<file path="src/rtl/common_fifo_buffer.sv">
// First-word fall-through FIFO with valid/ready on both sides.
// Wrap-bit pointers give full/empty without a separate counter.
module common_fifo_buffer #(
  parameter int BUFFER_WIDTH = 1,
  parameter int BUFFER_DEPTH = 4
) (
  input  logic                            clk,
  input  logic                            reset,
  input  logic [BUFFER_WIDTH-1:0]         prev_i_data,
  input  logic                            prev_i_valid,
  output logic                            prev_o_ready,
  output logic [BUFFER_WIDTH-1:0]         next_o_data,
  output logic                            next_o_valid,
  input  logic                            next_i_ready,
  output logic [$clog2(BUFFER_DEPTH):0]   o_count
);

  localparam int IDX_W = $clog2(BUFFER_DEPTH);
  localparam int PTR_W = IDX_W + 1;

  logic [PTR_W-1:0]        wptr_q, wptr_d;
  logic [PTR_W-1:0]        rptr_q, rptr_d;
  logic [BUFFER_WIDTH-1:0] mem_q [BUFFER_DEPTH];

  logic empty;
  logic full;
  logic push;
  logic pop;

  always_comb begin
    empty = (wptr_q == rptr_q);
    full  = (wptr_q[IDX_W-1:0] == rptr_q[IDX_W-1:0]) &&
            (wptr_q[PTR_W-1] != rptr_q[PTR_W-1]);

    // Ready depends only on our own state, so a full buffer cannot accept
    // in the same cycle it is drained.
    prev_o_ready = reset & ~full;
    next_o_valid = reset & ~empty;
    next_o_data  = mem_q[rptr_q[IDX_W-1:0]];
    o_count      = reset ? (wptr_q - rptr_q) : '0;

    push = prev_i_valid & prev_o_ready;
    pop  = next_o_valid & next_i_ready;

    wptr_d = wptr_q;
    rptr_d = rptr_q;
    if (push) wptr_d = wptr_q + PTR_W'(1);
    if (pop)  rptr_d = rptr_q + PTR_W'(1);
  end

  // NOTE: sequential state uses non-blocking assignments so every flop
  // samples the pre-edge values regardless of statement order.
  always_ff @(posedge clk) begin
    if (!reset) begin
      wptr_q <= '0;
      rptr_q <= '0;
    end else begin
      wptr_q <= wptr_d;
      rptr_q <= rptr_d;
    end
  end

  // NOTE: the storage array has no reset; entries are only observable once
  // written, and resetting the pointers is enough to discard them.
  always_ff @(posedge clk) begin
    if (push) mem_q[wptr_q[IDX_W-1:0]] <= prev_i_data;
  end

endmodule

</file>
<file path="config.mk">
export PLATFORM = ihp-sg13g2
export DESIGN_NAME = common_fifo_buffer
export DESIGN_NICKNAME = d
export VERILOG_FILES = /design/src/rtl/common_fifo_buffer.sv
export SDC_FILE = /design/constraint.sdc
export NUM_CORES = 1
export LEC_CHECK = 0
export BUFFER_PORTS_ARGS = -buffer_cell sg13g2_buf_2
export CAP_MARGIN = 20
export CORE_AREA = 18 18 81 84
export DETAILED_ROUTE_END_ITERATION = 6
export DIE_AREA = 0 0 99 102
export GPL_TIMING_DRIVEN = 0
export MAX_ROUTING_LAYER = Metal4
export SLEW_MARGIN = 20
export SYNTH_ARGS = -nofsm -noshare
export SYNTH_HDL_FRONTEND = slang
export SYNTH_SLANG_ARGS = --single-unit
</file>
<file path="constraint.sdc">
create_clock -name clk -period 3.1 [get_ports clk]
set_clock_uncertainty 0.1 [all_clocks]
set_input_delay 0.31 -clock clk [delete_from_list [all_inputs] [get_ports clk]]
set_output_delay 0.31 -clock clk [all_outputs]
set_load 0.05 [all_outputs]
</file>
<file path="ihp-sg13g2_excerpts/config.mk">
# From ihp-sg13g2/config.mk (excerpt)
# The design's config.mk overrides what is set with ?=.
export DONT_USE_CELLS += \
sg13g2_lgcp_1 \
sg13g2_sighold \
sg13g2_slgcp_1 \
sg13g2_dfrbp_2
export IO_PLACER_V ?= Metal2
export IO_PLACER_H ?= Metal3
export CORE_MARGIN ?= 17.5
export PLACE_DENSITY ?= 0.65
export MIN_ROUTING_LAYER    ?= Metal2
export MAX_ROUTING_LAYER    ?= Metal5
</file>
<file path="ihp-sg13g2_excerpts/tech.lef">
# From ihp-sg13g2/lef/sg13g2_tech.lef (excerpt)
LAYER Metal2
  TYPE ROUTING ;
  DIRECTION VERTICAL ;
  PITCH 0.48 ;
  WIDTH 0.20 ;
END Metal2
LAYER Metal3
  TYPE ROUTING ;
  DIRECTION HORIZONTAL ;
  PITCH 0.42 ;
  WIDTH 0.20 ;
END Metal3
LAYER Metal4
  TYPE ROUTING ;
  DIRECTION VERTICAL ;
  PITCH 0.48 ;
  WIDTH 0.20 ;
END Metal4
LAYER Metal5
  TYPE ROUTING ;
  DIRECTION HORIZONTAL ;
  PITCH 0.42 ;
  WIDTH 0.20 ;
END Metal5
# From ihp-sg13g2/lef/sg13g2_stdcell.lef (excerpt)
SITE CoreSite
  CLASS CORE ;
  SIZE 0.48 BY 3.78 ;
END CoreSite
</file>
<file path="ihp-sg13g2_excerpts/setRC.tcl">
# From ihp-sg13g2/setRC.tcl (excerpt)
# Resistance in kohm and capacitance in pF, per um of wire. Final timing uses extracted values instead.
set_layer_rc -layer Metal2 -resistance 2.53519E-03 -capacitance 1.69121E-04
set_layer_rc -layer Metal3 -resistance 1.54329E-03 -capacitance 1.82832E-04
set_layer_rc -layer Metal4 -resistance 6.31424E-04 -capacitance 1.66454E-04
set_layer_rc -layer Metal5 -resistance 6.84051E-04 -capacitance 8.57431E-05
set_wire_rc -signal -resistance 2.07259E-03 -capacitance 1.73072E-04
set_wire_rc -clock -resistance 2.48603E-03 -capacitance 1.44812E-04
</file>
<file path="ihp-sg13g2_excerpts/cells.lib">
/* Parts of the Liberty data used for synthesis and timing (excerpt, values as in the source).
   Cells: for some kinds of gate, the type with the most total area after synthesis of the first
   run. Some cells of the worst setup path after layout of the first run are included. Some of that
   path's arcs have their delay table, with only the index points near the path's slews and loads.
   Other cells, attributes and tables are omitted. */
/* ihp-sg13g2/lib/sg13g2_stdcell_typ_1p20V_25C.lib */
library (sg13g2_stdcell_typ_1p20V_25C) {
  delay_model : table_lookup;
  capacitive_load_unit (1,pf);
  leakage_power_unit : "1pW";
  time_unit : "1ns";
  voltage_unit : "1V";
  input_threshold_pct_fall : 50;
  input_threshold_pct_rise : 50;
  nom_temperature : 25;
  nom_voltage : 1.2;
  output_threshold_pct_fall : 50;
  output_threshold_pct_rise : 50;
  slew_lower_threshold_pct_fall : 20;
  slew_lower_threshold_pct_rise : 20;
  slew_upper_threshold_pct_fall : 80;
  slew_upper_threshold_pct_rise : 80;
  operating_conditions (sg13g2_stdcell_typ_1p20V_25C) {
    process : 1;
    temperature : 25;
    voltage : 1.2;
  }
  lu_table_template (TIMING_DELAY_7x7ds1) {
    variable_1 : input_net_transition;
    variable_2 : total_output_net_capacitance;
  }
  cell (sg13g2_a21oi_1) {
    area : 9.072;
    cell_leakage_power : 114.477;
    pin (Y) {
      direction : "output";
      function : "!((A1*A2)+B1)";
    }
    pin (A1) {
      direction : "input";
      capacitance : 0.00301392;
      rise_capacitance : 0.00298592;
      fall_capacitance : 0.00304192;
    }
    pin (A2) {
      direction : "input";
      capacitance : 0.00304949;
      rise_capacitance : 0.00309582;
      fall_capacitance : 0.00300316;
    }
    pin (B1) {
      direction : "input";
      capacitance : 0.00287829;
      rise_capacitance : 0.0029488;
      fall_capacitance : 0.00280779;
    }
  }
  cell (sg13g2_buf_1) {
    area : 7.2576;
    pin (X) {
      direction : "output";
      function : "A";
      timing () {
        related_pin : "A";
        timing_sense : positive_unate;
        timing_type : combinational;
        cell_rise (TIMING_DELAY_7x7ds1) {
          index_1 ("0.0186, 0.0966");
          index_2 ("0.039, 0.0648, 0.108");
          values ( \
            "0.158891, 0.230819, 0.350969", \
            "0.192875, 0.26469, 0.385024" \
          );
        }
      }
    }
    pin (A) {
      direction : "input";
      capacitance : 0.00226339;
      rise_capacitance : 0.00229273;
      fall_capacitance : 0.00223405;
    }
  }
  cell (sg13g2_dfrbpq_1) {
    area : 48.9888;
    cell_leakage_power : 510.516;
    pin (Q) {
      direction : "output";
      function : "IQ";
      timing () {
        related_pin : "CLK";
        timing_sense : non_unate;
        timing_type : rising_edge;
        cell_rise (TIMING_DELAY_7x7ds1) {
          index_1 ("0.0186, 0.0966, 0.174");
          index_2 ("0.001, 0.0234");
          values ( \
            "0.156312, 0.221556", \
            "0.193883, 0.259702", \
            "0.219552, 0.28525" \
          );
        }
      }
    }
    pin (CLK) {
      direction : "input";
      capacitance : 0.00276968;
      rise_capacitance : 0.00296935;
      fall_capacitance : 0.00253673;
    }
    pin (D) {
      direction : "input";
      capacitance : 0.00141962;
      rise_capacitance : 0.00140953;
      fall_capacitance : 0.00142972;
    }
    pin (RESET_B) {
      direction : "input";
      capacitance : 0.00508666;
      rise_capacitance : 0.00509659;
      fall_capacitance : 0.00507838;
    }
    ff (IQ,IQN) {
      clear : "RESET_B'";
      clocked_on : "CLK";
      next_state : "D";
    }
  }
  cell (sg13g2_mux2_1) {
    area : 18.144;
    cell_leakage_power : 246.339;
    pin (X) {
      direction : "output";
      function : "(!S*A0)+(S*A1)";
    }
    pin (A0) {
      direction : "input";
      capacitance : 0.00278055;
      rise_capacitance : 0.00282301;
      fall_capacitance : 0.00273808;
    }
    pin (A1) {
      direction : "input";
      capacitance : 0.00288461;
      rise_capacitance : 0.0029269;
      fall_capacitance : 0.00284232;
    }
    pin (S) {
      direction : "input";
      capacitance : 0.00505031;
      rise_capacitance : 0.00509659;
      fall_capacitance : 0.00500403;
    }
  }
  cell (sg13g2_nand3_1) {
    area : 9.072;
    cell_leakage_power : 87.1848;
    pin (Y) {
      direction : "output";
      function : "!(A*B*C)";
    }
    pin (A) {
      direction : "input";
      capacitance : 0.00287977;
      rise_capacitance : 0.00291574;
      fall_capacitance : 0.0028438;
    }
    pin (B) {
      direction : "input";
      capacitance : 0.00300949;
      rise_capacitance : 0.00311491;
      fall_capacitance : 0.00290407;
    }
    pin (C) {
      direction : "input";
      capacitance : 0.00297917;
      rise_capacitance : 0.00310025;
      fall_capacitance : 0.00285809;
    }
  }
  cell (sg13g2_nor2_1) {
    area : 7.2576;
    cell_leakage_power : 82.9235;
    pin (Y) {
      direction : "output";
      function : "!(A+B)";
    }
    pin (A) {
      direction : "input";
      capacitance : 0.00304068;
      rise_capacitance : 0.00301218;
      fall_capacitance : 0.00306918;
    }
    pin (B) {
      direction : "input";
      capacitance : 0.00291906;
      rise_capacitance : 0.00299277;
      fall_capacitance : 0.00284534;
    }
  }
  cell (sg13g2_nor3_1) {
    area : 9.072;
    pin (Y) {
      direction : "output";
      function : "!(A+B+C)";
      timing () {
        related_pin : "C";
        timing_sense : negative_unate;
        timing_type : combinational;
        cell_rise (TIMING_DELAY_7x7ds1) {
          index_1 ("0.0966, 0.174");
          index_2 ("0.0234, 0.039");
          values ( \
            "0.28532, 0.42247", \
            "0.315647, 0.452484" \
          );
        }
      }
    }
    pin (A) {
      direction : "input";
      capacitance : 0.00301098;
      rise_capacitance : 0.00297013;
      fall_capacitance : 0.00305182;
    }
    pin (B) {
      direction : "input";
      capacitance : 0.00302226;
      rise_capacitance : 0.00301265;
      fall_capacitance : 0.00303188;
    }
    pin (C) {
      direction : "input";
      capacitance : 0.00289876;
      rise_capacitance : 0.00297618;
      fall_capacitance : 0.00282134;
    }
  }
  cell (sg13g2_xor2_1) {
    area : 14.5152;
    pin (X) {
      direction : "output";
      function : "(A^B)";
      timing () {
        related_pin : "B";
        timing_sense : non_unate;
        timing_type : combinational;
        cell_fall (TIMING_DELAY_7x7ds1) {
          index_1 ("0.0966, 0.174, 0.3294");
          index_2 ("0.001, 0.0234");
          values ( \
            "0.0684126, 0.17613", \
            "0.0867431, 0.213214", \
            "0.112062, 0.271723" \
          );
        }
      }
    }
    pin (A) {
      direction : "input";
      capacitance : 0.00574527;
      rise_capacitance : 0.00581365;
      fall_capacitance : 0.00567688;
    }
    pin (B) {
      direction : "input";
      capacitance : 0.00513561;
      rise_capacitance : 0.00521677;
      fall_capacitance : 0.00505445;
    }
  }
}
</file>
Use of the excerpt's cells after synthesis of the first run
{ "synth_cell_usage": {"columns": ["cell_type", "n", "total_area_um2"], "rows": [
  ["dfrbpq_1", 12, 587.9],
  ["a21oi_1", 10, 90.7],
  ["mux2_1", 5, 90.7],
  ["nand3_1", 7, 63.5],
  ["nor2_1", 6, 43.5],
  ["xor2_1", 3, 43.5],
  ["nor3_1", 3, 27.2],
  ["buf_1", 1, 7.3],
  ["other types (15)", 35, 386.5],
  ["all cells", 82, 1340.8]
]} }

Worst setup path after layout of the first run, arc by arc
Loads are pin plus wire capacitance. Wire resistance can move a delay away from a plain table lookup.
{ "layout_path_start": {"kind": "register to output", "launch_clock_arrival_ns": 0.1677} }
{ "layout_arcs": {"columns": ["cell_type", "arc", "edges", "wire_delay_in_ns", "in_slew_ns", "fanout", "load_cap_pF", "arc_delay_ns", "t_out_ns"], "rows": [
  ["dfrbpq_1", "CLK to Q", "rise to rise", 0.0000, 0.0703, 1, 0.0046, 0.1917, 0.3594],
  ["buf_4", "A to X", "rise to rise", 0.0000, 0.0299, 2, 0.0074, 0.0821, 0.4416],
  ["buf_1", "A to X", "rise to rise", 0.0001, 0.0255, 8, 0.0398, 0.1638, 0.6055],
  ["xor2_1", "B to X", "rise to fall", 0.0006, 0.1672, 4, 0.0153, 0.1648, 0.7708],
  ["nor3_1", "C to Y", "fall to rise", 0.0001, 0.1265, 5, 0.0257, 0.3169, 1.0878],
  ["nor2_1", "B to Y", "rise to fall", 0.0004, 0.3474, 1, 0.0031, 0.0832, 1.1715],
  ["buf_2", "A to X", "fall to fall", 0.0000, 0.0666, 1, 0.0531, 0.1523, 1.3238]
]} }
{ "layout_path_end": {"t_arrival_ns": 1.3246, "required_time_ns": 2.6900, "slack_ns": 1.3654} }

==> Flow_metrics.wiki, run 1 <==
{| class="wikitable"
! Metric !! Value
|-
| Status || finished clean
|-
| Number of instances on the worst hold path || 1
|-
| Placed inst area || 1530 um^2
|-
| Register Area || 588 um^2
|-
| Height of the die || 102 um
|-
| Minimum period implied by the final worst setup slack || 1.73 ns
|-
| Post-layout net count || 115
|-
| Half-perimeter wire length after detailed placement || 1.63 mm
|-
| Final worst-path cycle share || 56.0%
|-
| Pin count of the biggest net entering global routing || 9
|-
| Total of buffers placed on input and output ports || 10
|-
| Static leakage || 159 nW
|-
| CTS Buffer Depth || 2
|-
| Area overhead of the layout relative to synthesis || 15.8%
|-
| Commonest non-fill, non-tap cells in the layout || 13 x buf_2, 12 x dfrbpq_1, 12 x tiehi
|-
| Worst setup slack for register-to-register paths || 1.71 ns
|-
| Total of endpoints with negative setup slack in the final report || 0
|-
| Total Power Consumption || 402 uW
|-
| Count of cell types in the netlist || 23
|-
| Fill cells || 258
|-
| All-Layer GR Usage || 4.48%
|-
| Initial DRT Pass Iterations || 4
|-
| CP Capture Type || primary output
|-
| Inserted tap cell count || 0
|-
| Class of the worst hold path || reg -> reg
|-
| Wire length of the first global-routing pass || 3.59 mm
|-
| Worst supply voltage drop on vdd || 1160 uV
|-
| Final Hold Vio Count || 0
|-
| Number of max-fanout violations in the final report || 0
|-
| Non-filler cells in the finished layout || 108
|-
| Max Freq || 577 MHz
|-
| Count of max-cap constraint violations || 0
|-
| CTS HTree Levels || 1
|-
| Max-slew violation count || 0
|-
| Antenna violations before repair || 0
|-
| Total of cells resized after clock tree synthesis || 0
|-
| RSZ-0062 raised after global routing || no
|-
| Placed cell count || 105
|-
| Number of global-route vias before repair || 612
|-
| Post-detailed-route wirelength per cell || 19.2 um
|-
| Largest driver fanout on the critical path || 8
|-
| Row count || 17
|-
| Worst-Margin Slew || 0.347 ns
|-
| Number of antenna-violating nets in the routed design || 0
|-
| Setup_tns || 0 ns
|-
| Antenna diodes || 0
|-
| Arr. time, crit path || 1.32 ns
|-
| Cell area power density || 259 nW/um^2
|-
| DRC violations left || 0
|-
| Data required time at the worst endpoint || 2.69 ns
|-
| End point of the most critical hold path || mem_q[1]$_DFFE_PP_
|-
| Count of mapped cells out of synthesis || 82
|-
| Depth of the most critical reg-to-reg path || 6
|-
| Worst Setup Start Kind || flop
|-
| Capturing point of the worst reg2reg path || rptr_q[1]$_SDFFE_PN0P_
|-
| Clock network latency to the later pin of the worst-skew pair || 0.17 ns
|-
| Crit Reg-Reg Startpoint || wptr_q[0]$_SDFFE_PN0P_
|-
| Number of storage elements in the synthesis netlist || 12
|-
| Critical path class || reg -> out
|-
| Total die area || 10100 um^2
|-
| Final Instance Area || 1550 um^2
|-
| Root Buffer Master || buf_2
|-
| Cell area after synthesis || 1340 um^2
|-
| Cts bufs inserted || 3
|-
| Most common cell after layout, fill and taps aside || buf_2
|-
| Ratio of cells with drive above 1 in the final layout || 13.9%
|-
| CTS Hold Buffers Added || 0
|-
| Slew Limit Headroom || 86.1%
|-
| Post-CTS Repair Setup Buffers || 0
|-
| Boundary pin count || 11
|-
| Floorplan Core Area || 4010 um^2
|-
| Post-Synthesis Mean Instance Area || 16.4 um^2
|-
| Die X || 99 um
|-
| Placer Congestion || 0.585
|-
| Initial core utilization || 33.4%
|-
| Number of DRC violations after detailed-routing iteration 0 || 45
|-
| Clock Pin Slew Worst Setup and Hold Paths || 0.07 ns
|-
| Routed via count || 646
|-
| Sequential area share after synthesis || 43.8%
|-
| Number of vias per cell || 5.98
|-
| Wire length reported by the detailed router || 2.07 mm
|-
| Multi-input gate area || 673 um^2
|-
| GR Overflow Total || 0
|-
| CTS tree || done
|-
| Worst hold path startpoint || mem_q[1]$_DFFE_PP_
|-
| Warnings, synthesis || 1
|-
| CTS sink cnt || 12
|}
[worst max-delay path: stages, from the launching register on]
cell and delay [ns]:
dfrbpq_1 0.19, buf_4 0.08, buf_1 0.16, xor2_1 0.16, nor3_1 0.32, nor2_1 0.08
buf_2 0.15
[where the power goes]
group / switching, mW / internal [mW]
clock: 0.0318 / 0.0194
combinational: 0.0584 / 0.0416
sequential: 0.0108 / 0.240
[synthesized netlist by cell type]
library cell	number	area (um^2)
a21o_1	1	12.7
a21oi_1	10	90.7
and3_1	2	25.4
buf_1	1	7.26
buf_4	1	14.5
buf_8	1	23.6
dfrbpq_1	12	588
inv_1	5	27.2
mux2_1	5	90.7
mux4_1	1	38.1
nand2_1	4	29.0
nand3_1	7	63.5
nand4_1	3	32.7
nor2_1	6	43.5
nor2b_1	3	27.2
nor3_1	3	27.2
nor4_1	2	21.8
o21ai_1	4	36.3
or2_1	1	9.07
or3_1	3	38.1
tiehi	1	7.26
xnor2_1	3	43.5
xor2_1	3	43.5
[layout make-up]
type | instances | share of cell area, %
Timing Repair Buffer | 12 | 6.78
Tie cell | 12 | 5.61
Multi-Input combinational cell | 61 | 43.3
Buffer | 3 | 2.92
Inverter | 5 | 1.75
Sequential cell | 12 | 37.9
Clock buffer | 3 | 1.75
[worst max path at each step]
stage	from	endpoint	slack [ns]	cells past startpoint
2_1_floorplan	rptr_q[0]$_SDFFE_PN0P_	o_count[2]	1.70	4
3_3_place_gp	rptr_q[1]$_SDFFE_PN0P_	next_o_valid	1.74	4
3_5_place_dp	wptr_q[0]$_SDFFE_PN0P_	next_o_valid	1.59	6
4_1_cts	wptr_q[0]$_SDFFE_PN0P_	next_o_valid	1.38	6
5_1_grt	wptr_q[0]$_SDFFE_PN0P_	next_o_valid	1.28	6
6_report	wptr_q[0]$_SDFFE_PN0P_	next_o_valid	1.37	6
[cell families after synthesis]
logic type      Yosys count  synth area share, %
compound gates           15                 10.4
other cells               1                0.541
flops                    12                 43.8
buf+inv                   8                 5.41
xor+xnor                  6                 6.50
simple gates             34                 23.7
mux                       6                 9.61
[per-stage QoR]
stage / hold slack (ns) / utilization (%) / worst slack, ns
after global routing: 0.232 / 38.7 / 1.28
after global placement: 0.211 / 37.7 / 1.74
final: 0.233 / 38.7 / 1.37
after detailed placement: 0.214 / 38.1 / 1.59
after CTS: 0.233 / 38.7 / 1.38
after floorplan: 0.199 / - / 1.70
[per-layer routing]
metal / GRT usage, % / wire [um] / up-vias
Metal1: - / - / 339
Metal2: 8.32 / 1070 / 287
Metal3: 4.98 / 941 / 20
Metal4: 0 / 59 / 0
Metal5: - / 0 / -
Note: power is estimated with default switching activity, not from simulation.
==> inputs of run 2 (changes only) <==
ABC_AREA = 1   (was not set)
clock period = 1.64 ns   (was 3.1 ns; I/O delays follow)
==> run 2 against run 1 <==
Net effect: core utilization is 0.36 points lower; critical path type unchanged; die area stayed put; clock power is 86% higher; flip-flop and latch count stayed put; register-to-register slack worse by 1.2 ns; worst setup slack worse by 1.1 ns; global-route usage is 0.16 points higher; non-clock buffer count is 1 lower; critical path depth stayed put; hold slack worse by 0.15 ns.
==> Flow_metrics.wiki, run 2 <==
{| class="wikitable"
! Metric !! Value
|-
| Number of instances on the worst hold path || 3 (was 1)
|-
| Initial DRT Pass Iterations || 4 (unchanged)
|-
| All-Layer GR Usage || 4.64% (was 4.48%)
|-
| Crit Reg-Reg Startpoint || wptr_q[0]$_SDFFE_PN0P_ (unchanged)
|-
| Number of DRC violations after detailed-routing iteration 0 || 16 (was 45)
|-
| Number of storage elements in the synthesis netlist || 12 (unchanged)
|-
| CTS tree || done (unchanged)
|-
| Total of endpoints with negative setup slack in the final report || 0 (unchanged)
|-
| Placed cell count || 117 (was 105)
|-
| Count of mapped cells out of synthesis || 95 (was 82)
|-
| End point of the most critical hold path || mem_q[0]$_DFFE_PP_ (was mem_q[1]$_DFFE_PP_)
|-
| RSZ-0062 raised after global routing || no (unchanged)
|-
| Cell area power density || 427 nW/um^2 (was 259 nW/um^2)
|-
| Count of max-cap constraint violations || 0 (unchanged)
|-
| Routed via count || 619 (was 646)
|-
| Number of vias per cell || 5.07 (was 5.98)
|-
| Floorplan Core Area || 4010 um^2 (unchanged)
|-
| Flip-flop cell with the highest count after synthesis || dfrbpq_1 (unchanged)
|-
| Number of antenna-violating nets in the routed design || 0 (unchanged)
|-
| Most common cell after layout, fill and taps aside || nand2_1 (was buf_2)
|-
| Minimum period implied by the final worst setup slack || 1.42 ns
|-
| Worst hold path startpoint || prev_i_data (was mem_q[1]$_DFFE_PP_)
|-
| Fill cells || 277 (was 258)
|-
| Class of the worst hold path || in -> reg (was reg -> reg)
|-
| Critical path class || reg -> out (unchanged)
|-
| Area overhead of the layout relative to synthesis || 17.3% (was 15.8%)
|-
| Clock network latency to the later pin of the worst-skew pair || 0.17 ns (about the same)
|-
| Half-perimeter wire length after detailed placement || 1.74 mm (was 1.63 mm)
|-
| Count of cell types in the netlist || 23 (unchanged)
|-
| Metal2 Wirelength || 1.33 mm (was 1.07 mm)
|-
| DRC violations left || 0 (unchanged)
|-
| Status || finished clean (unchanged)
|-
| Critical path cell sequence || xnor2_1 > and2_1 > a21oi_1 > xnor2_1 > nor2_1 > buf_2 (was buf_4 > buf_1 > xor2_1 > nor3_1 > nor2_1 > buf_2)
|-
| Cell area after synthesis || 1310 um^2 (was 1340 um^2)
|-
| Max-slew violation count || 0 (unchanged)
|-
| Row count || 17 (unchanged)
|-
| Ratio of cells with drive above 1 in the final layout || 18.0% (was 13.9%)
|-
| Worst setup slack for register-to-register paths || 0.48 ns (was 1.71 ns)
|-
| CTS Buffer Depth || 2 (unchanged)
|-
| Data required time at the worst endpoint || 1.38 ns (was 2.69 ns)
|-
| Number of global-route vias before repair || 628 (was 612)
|-
| Arr. time, crit path || 1.16 ns (was 1.32 ns)
|-
| Top cell family by delay on the critical path || XOR/XNOR gates (was simple AND/OR/NAND/NOR gates)
|-
| Worst-Margin Slew || 0.202 ns (was 0.347 ns)
|-
| Final core occ || 38.4% (was 38.7%)
|-
| Boundary pin count || 11 (unchanged)
|-
| CTS sink cnt || 12 (unchanged)
|-
| Post-Synthesis Mean Instance Area || 13.8 um^2 (was 16.4 um^2)
|-
| Routed wl Metal3 || 798 um (was 941 um)
|-
| Wire length reported by the detailed router || 2.13 mm (was 2.07 mm)
|-
| Critical-path top delay cell || dfrbpq_1 (was nor3_1)
|-
| GR Overflow Total || 0 (unchanged)
|-
| Metal4 WL post-DR || 6 um (was 59 um)
|-
| CP peak stage delay || 0.26 ns (was 0.32 ns)
|-
| Wire length of the first global-routing pass || 3.70 mm (was 3.59 mm)
|-
| Inserted tap cell count || 0 (unchanged)
|-
| Antenna diodes || 0 (unchanged)
|-
| Static leakage || 156 nW (was 159 nW)
|-
| Number of max-fanout violations in the final report || 0 (unchanged)
|-
| Worst supply voltage drop on vdd || 3350 uV (was 1160 uV)
|-
| Share of the synthesized area in the top cell type || 44.8% (was 43.8%)
|-
| Height of the die || 102 um (unchanged)
|-
| Most common library cells after synthesis || 21 x nand2_1, 12 x dfrbpq_1, 11 x nor2_1, 9 x nand3_1, 8 x inv_1 (was 12 x dfrbpq_1, 10 x a21oi_1, 7 x nand3_1, 6 x nor2_1)
|-
| Biggest area contributors in the synthesized netlist || dfrbpq_1 45%, nand2_1 12%, nand3_1 6.2%, nor2_1 6.1%, xnor2_1 4.4% (was dfrbpq_1 44%, a21oi_1 6.8%, mux2_1 6.8%, nand3_1 4.7%, nor2_1 3.2%)
|-
| Final worst-path cycle share || 86.6%
|-
| Max Freq || 704 MHz
|-
| Buffer and inverter count on the worst path || 1 (was 3)
|-
| CP Capture Type || primary output (unchanged)
|-
| Setup_tns || 0 ns (unchanged)
|-
| Root Buffer Master || buf_2 (unchanged)
|-
| Antenna violations before repair || 0 (unchanged)
|-
| Placer Congestion || 0.553 (was 0.585)
|-
| Die X || 99 um (unchanged)
|-
| Depth of the most critical reg-to-reg path || 7 (was 6)
|-
| Cts bufs inserted || 3 (unchanged)
|-
| Non-filler cells in the finished layout || 122 (was 108)
|-
| Most area-hungry cell type in the Yosys netlist || dfrbpq_1 (unchanged)
|-
| Critical path's most frequent cell || xnor2_1
|-
| Worst Setup Start Kind || flop (unchanged)
|-
| Total die area || 10100 um^2 (unchanged)
|-
| Post-layout net count || 129 (was 115)
|-
| Commonest non-fill, non-tap cells in the layout || 21 x nand2_1, 13 x buf_2, 12 x dfrbpq_1, 12 x tiehi, 11 x nor2_1 (was 13 x buf_2, 12 x dfrbpq_1, 12 x tiehi)
|-
| Sequential area share after synthesis || 44.8% (was 43.8%)
|-
| Post-detailed-route wirelength per cell || 17.5 um (was 19.2 um)
|-
| Clock Pin Slew Worst Setup and Hold Paths || 0.07 ns (about the same)
|-
| Largest driver fanout on the critical path || 6 (was 8)
|-
| CTS HTree Levels || 1 (unchanged)
|-
| Slew Limit Headroom || 91.9% (was 86.1%)
|-
| Final Hold Vio Count || 0 (unchanged)
|-
| Cell with the most instances after synthesis || nand2_1 (was dfrbpq_1)
|-
| Total of buffers placed on input and output ports || 10 (unchanged)
|-
| Initial core utilization || 32.7% (was 33.4%)
|-
| Capturing point of the worst reg2reg path || wptr_q[1]$_SDFFE_PN0P_ (was rptr_q[1]$_SDFFE_PN0P_)
|-
| Pin count of the biggest net entering global routing || 9 (unchanged)
|-
| Warnings, synthesis || 1 (unchanged)
|}
[run 2: cell count changes in the layout (fill, tap and decap cells not counted), sizes merged, moves of 4 or more]
cell / previous run / this run
nand2: 4 / 25
nor2: 6 / 11
mux2: 5 / 0
a21oi: 10 / 6
inv: 5 / 9
[run 2: cell families after synthesis]
kind of cell	after synthesis	synth area share, %
compound gates	8	5.67
xor+xnor	5	5.53
buf+inv	10	4.43
flops	12	44.8
other cells	1	0.553
simple gates	59	39.0
[run 2: worst register-to-register path, stage delays in order (launching register included)]
cell,delay [ns]
dfrbpq_1,0.28
xnor2_1,0.20
nand3_1,0.13
buf_4,0.11
nand2_2,0.05
nor2b_2,0.06
nand2_2,0.04
nor2b_2,0.09
[run 2: per-layer routing]
metal   GRT usage, %  share of wire [%]
Metal2          9.31                 62
Metal3          4.61                 37
Metal4             0               0.28
Metal5             -                  0
[run 2: final cells by class]
type                    instances  area [um^2]  area share (%)
inverters                       9         50.8            3.30
plain buffers                   1         7.26           0.472
flip-flops and latches         12          588            38.2
clock buffers                   3         27.2            1.77
tie cells                      12         87.1            5.66
multi-input cells              72          659            42.8
repair buffers                 13          120            7.78
[run 2: through the flow]
stage / setup slack, ns / hold WS, ns / cell area (um^2) / power (mW)
2_1_floorplan: 0.354 / 0.165 / 1390 / 0.536
3_3_place_gp: 0.382 / 0.183 / 1480 / 0.565
3_5_place_dp: 0.354 / 0.188 / 1490 / 0.568
4_1_cts: 0.140 / 0.0815 / 1520 / 0.660
5_1_grt: 0.131 / 0.0767 / 1540 / 0.689
6_report: 0.220 / 0.0870 / 1540 / 0.657
[run 2: where the power goes]
group	switching [mW]	internal (mW)	total, mW
logic	0.0730	0.0395	0.112
clock network	0.0586	0.0367	0.0954
registers	0.0156	0.433	0.449
[run 2: how the worst max path moves through the flow]
stage,end,slack (ns),start,cells after the start
3_3_place_gp,prev_o_ready,0.38,wptr_q[1]$_SDFFE_PN0P_,5
2_1_floorplan,rptr_q[2]$_SDFFE_PN0P_,0.35,wptr_q[0]$_SDFFE_PN0P_,6
3_5_place_dp,prev_o_ready,0.35,wptr_q[1]$_SDFFE_PN0P_,5
4_1_cts,prev_o_ready,0.14,wptr_q[1]$_SDFFE_PN0P_,5
6_report,o_count[2],0.22,wptr_q[1]$_SDFFE_PN0P_,6
5_1_grt,o_count[2],0.13,wptr_q[1]$_SDFFE_PN0P_,6
[run 2: what timing repair did]
item	in CTS	in global routing
hold buffers	0	0
endpoints found under the setup margin	0	1
gates resized for setup	0	0
setup buffers	0	2
==> inputs of run 3 (changes only) <==
==> constraint.sdc (replaced) <==
create_clock -name clk -period 1.7 [get_ports clk]
set_clock_uncertainty 0.1 [all_clocks]
set_input_delay 0 -clock clk [delete_from_list [all_inputs] [get_ports clk]]
set_output_delay 0 -clock clk [all_outputs]
set_load 0.05 [all_outputs]
==> run 3 against run 2 <==
Net effect: combinational power about the same; worst setup slack improved by 0.16 ns; first-iteration DRC count up 69%; wire length down 0.61%; highest routed layer unchanged; register-to-register slack worse by 0.04 ns; global-route usage about the same.
==> Flow_metrics.wiki, run 3 (synthesized netlist as in run 2, its figures left out) <==
{| class="wikitable"
! Metric !! Value
|-
| Placed inst area || 1490 um^2 (unchanged)
|-
| Antenna violations before repair || 0 (unchanged)
|-
| Metal4 WL post-DR || 6 um (unchanged)
|-
| CTS sink cnt || 12 (unchanged)
|-
| Cell area power density || 407 nW/um^2 (was 427 nW/um^2)
|-
| Height of the die || 102 um (unchanged)
|-
| Worst-Margin Slew || 0.255 ns (was 0.202 ns)
|-
| Worst Setup Start Kind || flop (unchanged)
|-
| Data required time at the worst endpoint || 1.60 ns (was 1.38 ns)
|-
| CP Capture Type || primary output (unchanged)
|-
| Max Freq || 755 MHz
|-
| Total of endpoints with negative setup slack in the final report || 0 (unchanged)
|-
| Post-detailed-route wirelength per cell || 17.2 um (was 17.5 um)
|-
| Minimum period implied by the final worst setup slack || 1.32 ns
|-
| Number of max-fanout violations in the final report || 0 (unchanged)
|-
| Critical path class || reg -> out (unchanged)
|-
| Slew Limit Headroom || 89.8% (was 91.9%)
|-
| CTS HTree Levels || 1 (unchanged)
|-
| Area overhead of the layout relative to synthesis || 19.4% (was 17.3%)
|-
| Root Buffer Master || buf_2 (unchanged)
|-
| Worst Setup Slack post-DPL || 0.460 ns (was 0.354 ns)
|-
| Number of antenna-violating nets in the routed design || 0 (unchanged)
|-
| Metal2 Wirelength || 1.32 mm (was 1.33 mm)
|-
| Initial DRT Pass Iterations || 3 (was 4)
|-
| Commonest non-fill, non-tap cells in the layout || 21 x nand2_1, 13 x buf_2, 12 x dfrbpq_1, 12 x tiehi, 11 x nor2_1 (unchanged)
|-
| Final worst-path cycle share || 77.9%
|-
| Number of vias per cell || 5.03 (was 5.07)
|-
| Boundary pin count || 11 (unchanged)
|-
| Placer Congestion || 0.553 (unchanged)
|-
| GR Overflow Total || 0 (unchanged)
|-
| Worst-case hold slack || 0.0152 ns (was 0.0870 ns)
|-
| Number of global-route vias before repair || 642 (was 628)
|-
| Clock Pin Slew Worst Setup and Hold Paths || 0.07 ns (about the same)
|-
| Floorplan Core Area || 4010 um^2 (unchanged)
|-
| Non-filler cells in the finished layout || 123 (was 122)
|-
| Half-perimeter wire length after detailed placement || 1.74 mm (unchanged)
|-
| Final Instance Area || 1570 um^2 (was 1540 um^2)
|-
| Status || finished clean (unchanged)
|-
| Largest driver fanout on the critical path || 6 (unchanged)
|-
| Cts bufs inserted || 3 (unchanged)
|-
| Routed via count || 619 (unchanged)
|-
| All-Layer GR Usage || 4.67% (was 4.64%)
|-
| Total of buffers placed on input and output ports || 10 (unchanged)
|-
| Post-layout net count || 130 (was 129)
|-
| Row count || 17 (unchanged)
|-
| Total die area || 10100 um^2 (unchanged)
|-
| Number of DRC violations after detailed-routing iteration 0 || 27 (was 16)
|-
| Wire length of the first global-routing pass || 3.74 mm (was 3.70 mm)
|-
| Inserted tap cell count || 0 (unchanged)
|-
| Arr. time, crit path || 1.22 ns (was 1.16 ns)
|-
| CTS Buffer Depth || 2 (unchanged)
|-
| Final Hold Vio Count || 0 (unchanged)
|-
| DRC violations left || 0 (unchanged)
|-
| Routed wl Metal3 || 790 um (was 798 um)
|-
| Most common cell after layout, fill and taps aside || nand2_1 (unchanged)
|-
| Ratio of cells with drive above 1 in the final layout || 17.1% (was 18.0%)
|-
| Post-route setup slack || 0.376 ns (was 0.220 ns)
|-
| Count of max-cap constraint violations || 0 (unchanged)
|-
| Placed cell count || 117 (unchanged)
|-
| Setup_tns || 0 ns (unchanged)
|-
| Fill cells || 272 (was 277)
|-
| Pin count of the biggest net entering global routing || 9 (unchanged)
|-
| Max-slew violation count || 0 (unchanged)
|-
| CTS tree || done (unchanged)
|-
| Antenna diodes || 0 (unchanged)
|-
| Worst supply voltage drop on vdd || 3230 uV (was 3350 uV)
|-
| Class of the worst hold path || in -> reg (unchanged)
|-
| Clock network latency to the later pin of the worst-skew pair || 0.17 ns (about the same)
|-
| Wire length reported by the detailed router || 2.12 mm (was 2.13 mm)
|-
| Static leakage || 156 nW (about the same)
|-
| Die X || 99 um (unchanged)
|-
| Initial core utilization || 32.7% (unchanged)
|-
| Post-CTS Repair Setup Buffers || 0 (unchanged)
|-
| RSZ-0062 raised after global routing || no (unchanged)
|}
[run 3: final cells by class]
type | instances | area, um^2 | area share, %
multi-input combinational | 72 | 659 | 42.1
sequential | 12 | 588 | 37.5
timing repair buffer | 14 | 147 | 9.39
tie | 12 | 87.1 | 5.56
inverter | 9 | 50.8 | 3.24
clock buffer | 3 | 27.2 | 1.74
buffer | 1 | 7.26 | 0.463
[run 3: repair_timing]
item	4_1_cts	5_1_grt
hold endpoints to repair	7	0
endpoints found under the setup margin	0	0
hold buffers	3	0
gates resized for setup	0	0
[run 3: worst max-delay path, stage by stage (launching register included)]
cell and delay, ns:
dfrbpq_1 0.26, xnor2_1 0.21, nand3_1 0.29, nand2_2 0.09, inv_2 0.06, buf_2 0.14
[run 3: path summary, 6_finish.rpt]
path / start / endpoint / slack (ns) / cells past startpoint
min: prev_i_valid / wptr_q[1]$_SDFFE_PN0P_ / 0.02 / 5
min reg2reg: mem_q[0]$_DFFE_PP_ / mem_q[0]$_DFFE_PP_ / 0.21 / 2
max reg2reg: wptr_q[1]$_SDFFE_PN0P_ / wptr_q[1]$_SDFFE_PN0P_ / 0.44 / 6
max: wptr_q[1]$_SDFFE_PN0P_ / prev_o_ready / 0.38 / 5
[run 3: routing by layer]
layer   vias up  share of wire [%]  track usage (%)
Metal1      364                  -                -
Metal2      253                 62             9.40
Metal3        2                 37             4.61
Metal4        0               0.28                0
Metal5        -                  0                -
[run 3: through the flow]
stage	utilization, %	total power, mW
finish	39.0	0.637
global route	39.0	0.669
CTS	39.0	0.641
detailed placement	37.1	0.548
global placement	37.0	0.545
floorplan	-	0.517
[run 3: where the power goes]
part	internal [mW]	switching [mW]
clock network	0.0354	0.0573
registers	0.418	0.0147
logic	0.0414	0.0707
